--- config.mk ---
export PLATFORM = ihp-sg13g2
export DESIGN_NAME = axi_llc_scrub_sched
export DESIGN_NICKNAME = d
export VERILOG_FILES = /design/src/rtl/axi_llc_scrub_sched.sv
export SDC_FILE = /design/constraint.sdc
export NUM_CORES = 1
export LEC_CHECK = 0
export BUFFER_PORTS_ARGS = -buffer_cell sg13g2_buf_2
export CORE_ASPECT_RATIO = 1.25
export CORE_UTILIZATION = 45
export CTS_BUF_LIST = sg13g2_buf_4
export CTS_CLUSTER_SIZE = 5
export DETAILED_ROUTE_END_ITERATION = 12
export MAX_ROUTING_LAYER = Metal4
export PLACE_DENSITY = 0.67
export SYNTH_ARGS = -nofsm -noshare
export SYNTH_HDL_FRONTEND = slang
export SYNTH_SLANG_ARGS = --single-unit
export TNS_END_PERCENT = 20
--- constraint.sdc ---
create_clock -name clk_i -period 9.35 [get_ports clk_i]
set_clock_uncertainty 0.2 [all_clocks]
set_input_delay 1.87 -clock clk_i [delete_from_list [all_inputs] [get_ports clk_i]]
set_output_delay 1.87 -clock clk_i [all_outputs]
set_load 0.05 [all_outputs]
--- src/rtl/axi_llc_scrub_sched.sv ---
// Background ECC scrub scheduler for the LLC data ways.
// Walks (way, granule) pairs round-robin, emits paced one-hot scrub triggers,
// skips disabled ways and counts corrected/uncorrectable events.
// Optional feature: define AXI_LLC_SCRUB_IRQ_EN to add a sticky uncorrectable irq
// (irq_o) with its clear input (irq_clr_i).
module axi_llc_scrub_sched #(
    parameter int unsigned NumWays       = 8,
    parameter int unsigned NumGran       = 4,
    parameter int unsigned IntervalWidth = 16,
    parameter int unsigned CntWidth      = 16
) (
    input  logic                                           clk_i,
    input  logic                                           rst_i,
    input  logic                                           en_i,
    input  logic [IntervalWidth-1:0]                       interval_i,
    input  logic [NumWays-1:0]                             way_mask_i,
    input  logic                                           clr_cnt_i,
    output logic [NumWays*NumGran-1:0]                     scrub_trigger_o,
    input  logic [NumWays*NumGran-1:0]                     scrubber_fix_i,
    input  logic [NumWays*NumGran-1:0]                     scrub_uncorrectable_i,
    output logic [CntWidth-1:0]                            fix_cnt_o,
    output logic [CntWidth-1:0]                            uncorr_cnt_o,
    output logic [((NumWays > 1) ? $clog2(NumWays) : 1)-1:0] cur_way_o,
    output logic [((NumGran > 1) ? $clog2(NumGran) : 1)-1:0] cur_gran_o,
    output logic                                           busy_o,
    output logic                                           sweep_done_o
`ifdef AXI_LLC_SCRUB_IRQ_EN
    ,
    input  logic                                           irq_clr_i,
    output logic                                           irq_o
`endif
);

    localparam int unsigned WayW = (NumWays > 1) ? $clog2(NumWays) : 1;
    localparam int unsigned GranW = (NumGran > 1) ? $clog2(NumGran) : 1;
    localparam int unsigned TotW = NumWays * NumGran;
    localparam int unsigned IdxW = (TotW > 1) ? $clog2(TotW) : 1;
    localparam int unsigned SumW = CntWidth + 1;

    typedef enum logic [1:0] {
        S_IDLE = 2'd0,
        S_WAIT = 2'd1,
        S_TRIG = 2'd2
    } state_t;

    state_t                     r_state;
    state_t                     w_state_nxt;
    logic [IntervalWidth-1:0]   r_cnt;
    logic [WayW-1:0]            r_way;
    logic [GranW-1:0]           r_gran;
    logic [TotW-1:0]            r_trig;
    logic                       r_busy;
    logic                       r_sweep;
    logic [CntWidth-1:0]        r_fix_cnt;
    logic [CntWidth-1:0]        r_unc_cnt;

    logic                       w_active;
    logic                       w_gran_wrap;
    logic [GranW-1:0]           w_gran_nxt;
    logic [WayW-1:0]            w_next_way;
    logic [IdxW-1:0]            w_trig_idx;
    logic [TotW-1:0]            w_trig_d;
    logic                       w_busy_d;
    logic                       w_sweep_d;
    logic [SumW-1:0]            w_fix_sum;
    logic [SumW-1:0]            w_unc_sum;

    assign w_active    = en_i & (|way_mask_i);
    assign w_gran_wrap = (r_gran == GranW'(NumGran - 1));
    assign w_gran_nxt  = w_gran_wrap ? '0 : r_gran + GranW'(1);
    assign w_trig_idx  = IdxW'(r_way) * IdxW'(NumGran) + IdxW'(r_gran);

    // Next enabled way strictly above r_way with wraparound; r_way itself is the last candidate
    always_comb begin
        int unsigned v_idx;
        logic        v_found;
        w_next_way = r_way;
        v_found    = 1'b0;
        v_idx      = 0;
        for (int unsigned i = 1; i <= NumWays; i++) begin
            v_idx = (32'(r_way) + i) % NumWays;
            if (!v_found && way_mask_i[WayW'(v_idx)]) begin
                w_next_way = WayW'(v_idx);
                v_found    = 1'b1;
            end
        end
    end

    // FSM state register
    always_ff @(posedge clk_i) begin
        if (rst_i) begin
            r_state <= S_IDLE;
        end else begin
            r_state <= w_state_nxt;
        end
    end

    // FSM next-state logic
    always_comb begin
        w_state_nxt = r_state;
        unique case (r_state)
            S_IDLE:  if (w_active) w_state_nxt = S_WAIT;
            S_WAIT: begin
                if (!w_active)          w_state_nxt = S_IDLE;
                else if (r_cnt == '0)   w_state_nxt = S_TRIG;
            end
            S_TRIG:  w_state_nxt = w_active ? S_WAIT : S_IDLE;
            default: w_state_nxt = S_IDLE;
        endcase
    end

    // FSM outputs, computed one cycle ahead so the output registers line up with the state
    always_comb begin
        w_trig_d  = '0;
        w_busy_d  = (w_state_nxt != S_IDLE);
        w_sweep_d = 1'b0;
        if (w_state_nxt == S_TRIG && way_mask_i[r_way]) begin
            w_trig_d[w_trig_idx] = 1'b1;
        end
        if (r_state == S_TRIG && w_gran_wrap && (w_next_way <= r_way)) begin
            w_sweep_d = 1'b1;
        end
    end

    // Interval counter, pointers and registered FSM outputs
    always_ff @(posedge clk_i) begin
        if (rst_i) begin
            r_cnt   <= '0;
            r_way   <= '0;
            r_gran  <= '0;
            r_trig  <= '0;
            r_busy  <= 1'b0;
            r_sweep <= 1'b0;
        end else begin
            r_trig  <= w_trig_d;
            r_busy  <= w_busy_d;
            r_sweep <= w_sweep_d;
            if (w_state_nxt == S_WAIT && r_state != S_WAIT) begin
                r_cnt <= interval_i;
            end else if (r_state == S_WAIT && r_cnt != '0) begin
                r_cnt <= r_cnt - IntervalWidth'(1);
            end
            if (r_state == S_TRIG) begin
                r_gran <= w_gran_nxt;
                if (w_gran_wrap) r_way <= w_next_way;
            end
        end
    end

    assign w_fix_sum = {1'b0, r_fix_cnt} + SumW'($countones(scrubber_fix_i));
    assign w_unc_sum = {1'b0, r_unc_cnt} + SumW'($countones(scrub_uncorrectable_i));

    // Saturating event counters; a clear drops that cycle's events
    always_ff @(posedge clk_i) begin
        if (rst_i || clr_cnt_i) begin
            r_fix_cnt <= '0;
            r_unc_cnt <= '0;
        end else begin
            r_fix_cnt <= w_fix_sum[CntWidth] ? '1 : w_fix_sum[CntWidth-1:0];
            r_unc_cnt <= w_unc_sum[CntWidth] ? '1 : w_unc_sum[CntWidth-1:0];
        end
    end

`ifdef AXI_LLC_SCRUB_IRQ_EN
    logic r_irq;

    // Sticky uncorrectable interrupt; a new event beats a same-cycle clear
    always_ff @(posedge clk_i) begin
        if (rst_i) begin
            r_irq <= 1'b0;
        end else if (|scrub_uncorrectable_i) begin
            r_irq <= 1'b1;
        end else if (irq_clr_i) begin
            r_irq <= 1'b0;
        end
    end

    assign irq_o = r_irq;
`endif

    assign scrub_trigger_o = r_trig;
    assign busy_o          = r_busy;
    assign sweep_done_o    = r_sweep;
    assign cur_way_o       = r_way;
    assign cur_gran_o      = r_gran;
    assign fix_cnt_o       = r_fix_cnt;
    assign uncorr_cnt_o    = r_unc_cnt;

endmodule

==> flow_metrics.py <==
metrics = {
    "synthesis": {
        "synth_largest_area_cell": "dfrbpq_1",
        "synthSimpleGateAreaFrac_pct": 28.2,
        "synth_comb_area_leader": "simple AND/OR/NAND/NOR gates",
        "yosysUniqueCellTypes": 33,
        "synth_ff_type": "dfrbpq_1",
        "seq_area_frac_synth_pct": 31.1,
        "ys_seq_elements": 89,
        "post_synth.cell_area_avg_sq_um": 13.3,
        "synth_compound_area_share_pct": 18.0,
        "netlist_area_sq_um": 14000,
        "yosys.area_share.xor_xnor_pct": 13.5,
        "ys_warn_count": 1,
        "synthMuxAreaShare_pct": 3.60,
        "synth_top_area_share_pct": 31.1,
        "syn_inst": 1051,
        "ys_top_cells_by_area": "dfrbpq_1 (31%), xnor2_1 (10%), nor2_1 (7.1%)",
    },
    "layout": {
        "layout-drive-gt1-share_pct": 14.6,
        "finish.instance_area_sq_um": 16000,
        "nets": 1365,
        "area_delta_synth_final_pct": 14.4,
        "antenna_cells": 0,
        "fillers": 1855,
    },
    "sta": {
        "rsz0062_at_grt": "false",
        "setup_viol": 0,
        "period_needed_ns": 5.14,
        "worstMarginPinSlew_ns": 0.401,
        "hold_viol_final": 0,
        "timing.fmax_mhz": 195,
        "drv_fanout": 1,
        "finalMaxSlewViolations": 0,
        "final_critical_path_setup_slack_ns": 4.21,
        "slew_headroom_pct": 84.0,
        "whs_ns": 0.121,
        "tns_ns": 0,
        "fin_crit_sh_pct": 54.9,
    },
    "outcome": {
        "status": "finished, violations left",
        "violations": "fanout limit",
    },
    "clocking": {
        "clockBufferDepth": 2,
        "cts_sinks": 89,
        "post_cts_resized": 0,
        "insertion_delay_ns": 0.29,
        "cts_tree": "done",
        "holdBufCountCts": 0,
        "numCtsBuffers": 17,
        "cts_setup_buffers": 0,
        "root_buffer": "buf_4",
        "htree_levels": 4,
        "path_clk_slew_ns": 0.05,
    },
    "placement": {
        "portBuffers": 162,
        "placed_area_sq_um": 15700,
        "place_hpwl_mm": 21.4,
        "place_ws_ns": 3.96,
        "gp_congestion": 0.650,
    },
    "grt": {
        "grt_pass1_wl_mm": 42.4,
        "antenna_found_initial": 0,
        "overflow": 0,
        "grt_pass1_vias": 7209,
        "grt_max_degree": 17,
        "grt.total_usage_pct": 10.5,
    },
    "routing": {
        "vias_per_cell": 5.61,
        "dr_total_vias": 7175,
        "drt_wl_total_mm": 26.2,
        "drc": 0,
        "dr.max_layer_used": "Metal4",
        "routed-wl-metal3_mm": 11.6,
        "wl_per_cell_microns": 20.5,
        "dr.pass1.iters": 5,
        "wl_metal4_microns": 351,
        "drtAntennaViolNets": 0,
        "wirelength_metal2_mm": 14.3,
        "drt-initial-drc-count": 296,
    },
    "floorplanning": {
        "taps": 0,
        "chipHeight_microns": 232,
        "fp-row-count": 51,
        "start_util_pct": 46.2,
        "io_pins": 163,
        "die_w_microns": 193,
        "core_sq_um": 30400,
        "dieArea_sq_um": 44800,
    },
    "hold_path": {
        "hold_end": "fix_cnt_o[15]",
        "worst_hold_startpoint": "fix_cnt_o[15]",
        "hp-class": "flip-flop to flip-flop",
        "whs_path_depth": 2,
    },
    "pwr": {
        "power.leakage_uw": 0.944,
        "power.density_nw_per_um2": 97.7,
        "peakVddDrop_uv": 3230,
        "p_total_uw": 1570,
    },
    "setup_path": {
        "cpMostUsedCell": "xnor2_1",
        "critical_path_buf_inv_count": 1,
        "path_max_fanout": 8,
        "crit_path_max_incr_delay_ns": 0.37,
        "crit_required_ns": 9.31,
        "r2r-end": "uncorr_cnt_o[5]",
        "timing.rr.start": "uncorr_cnt_o[0]",
        "arrival_ns": 5.09,
        "reg2reg_slack_ns": 5.79,
        "cp-end-kind": "flip-flop",
        "start_kind": "input pin",
        "slowest_stage": "a221oi_1",
        "crit_type": "input pin to flip-flop",
        "ff2ff_path_depth": 15,
        "cpLargestDelayFamily": "XOR/XNOR gates",
        "cp_cell_sequence": "buf_2 > xnor2_1 > xnor2_1 > xnor2_1 > xnor2_1 > xor2_1 > mux2_1 > a21oi_1 > o21ai_1 > or2_1 > nor4_1 > nor3_1 > a221oi_1 > o21ai_1 > or4_1 > o21ai_1",
    },
    "job": {
        "max-cap-violations": 0,
    },
}
-- stage by stage --
| step | utilization (%) | std cells |
|---|---|---|
| after floorplan | - | 1139 |
| after global placement | 51.9 | 1254 |
| after detailed placement | 51.9 | 1254 |
| after CTS | 52.8 | 1278 |
| after global routing | 52.8 | 1278 |
| final | 52.8 | 1278 |
-- registers in the layout, summed over array words and instances, names as in the netlist --
name and flops:
uncorr_cnt_o 16, r_state 2, cur_gran_o 2, scrub_trigger_o 32, busy_o 1, cur_way_o 3
fix_cnt_o 16, r_cnt 16, sweep_done_o 1
-- routing by layer --
| metal | GRT usage [%] | vias to the layer above |
|---|---|---|
| Metal5 | - | - |
| Metal4 | 0 | 0 |
| Metal3 | 12.5 | 73 |
| Metal2 | 18.7 | 3076 |
| Metal1 | - | 4026 |
-- cells by family (layout without fill, tap and decap cells) --
kind of cell / after synthesis / after routing
AOI/OAI and AO/OA: 248 / 248
other: 1 / 89
and+or+nand+nor: 453 / 453
xor gates and xnor gates: 130 / 130
DFF: 89 / 89
muxes: 19 / 19
buffers and inverters: 111 / 250
-- cells in the final DEF (no fill, tap or decap), types with 29 or more instances in the layout --
cell type	netlist	routed
a21oi_1	86	86
buf_2	5	162
xor2_1	32	32
nand2_1	85	85
dfrbpq_1	89	89
tiehi	1	89
and2_1	33	33
nand2b_1	29	29
nor2b_1	30	30
nor2_1	137	137
inv_1	39	46
xnor2_1	98	98
o21ai_1	89	89
-- tightest hold or removal path: stages, from the launching register on --
cell      delay [ns]
dfrbpq_1        0.21
a21oi_1         0.05
nor2_1          0.03
-- report_power, final --
group	total, uW	switching [uW]	internal [uW]
sequential	560	13.7	546
clock	154	84.6	68.6
combinational	852	495	357
total	1570	593	972
-- cells in the mapped netlist (2+ instances only) --
| master | n |
|---|---|
| nor2b_1 | 30 |
| mux4_1 | 8 |
| buf_2 | 5 |
| nor3_1 | 25 |
| nand4_1 | 10 |
| or4_1 | 5 |
| and3_1 | 13 |
| nor4_1 | 14 |
| buf_4 | 4 |
| a221oi_1 | 23 |
| mux2_1 | 11 |
| buf_1 | 63 |
| xor2_1 | 32 |
| nor4_2 | 2 |
| and2_1 | 33 |
| a21oi_1 | 86 |
| a21o_1 | 27 |
| nand2_1 | 85 |
| nand3b_1 | 6 |
| dfrbpq_1 | 89 |
| or3_1 | 8 |
| or2_1 | 21 |
| and4_1 | 10 |
| nand3_1 | 24 |
| inv_1 | 39 |
| nand2b_1 | 29 |
| xnor2_1 | 98 |
| a21oi_2 | 4 |
| a22oi_1 | 19 |
| nor2_1 | 137 |
| o21ai_1 | 89 |
-- how the worst max path moves through the flow --
stage,from,to,slack [ns],depth (start not counted)
6_report,scrub_uncorrectable_i[25],uncorr_cnt_o[5],4.21,16
5_1_grt,scrub_uncorrectable_i[25],uncorr_cnt_o[8],3.83,16
4_1_cts,scrub_uncorrectable_i[25],uncorr_cnt_o[6],4.26,16
3_5_place_dp,scrub_uncorrectable_i[25],uncorr_cnt_o[7],3.96,16
3_3_place_gp,scrub_uncorrectable_i[7],uncorr_cnt_o[7],4.06,16
2_1_floorplan,scrub_uncorrectable_i[26],uncorr_cnt_o[6],4.64,19
-- cell type report --
class | instances | area, sq um | area share [%]
clock buffers | 17 | 247 | 1.54
tie cells | 89 | 646 | 4.03
inverters | 39 | 212 | 1.32
repair buffers | 187 | 1650 | 10.3
flip-flops and latches | 89 | 4360 | 27.2
multi-input cells | 850 | 8880 | 55.4
clock inverters | 7 | 38.1 | 0.238
(Power assumes the default switching activity.)
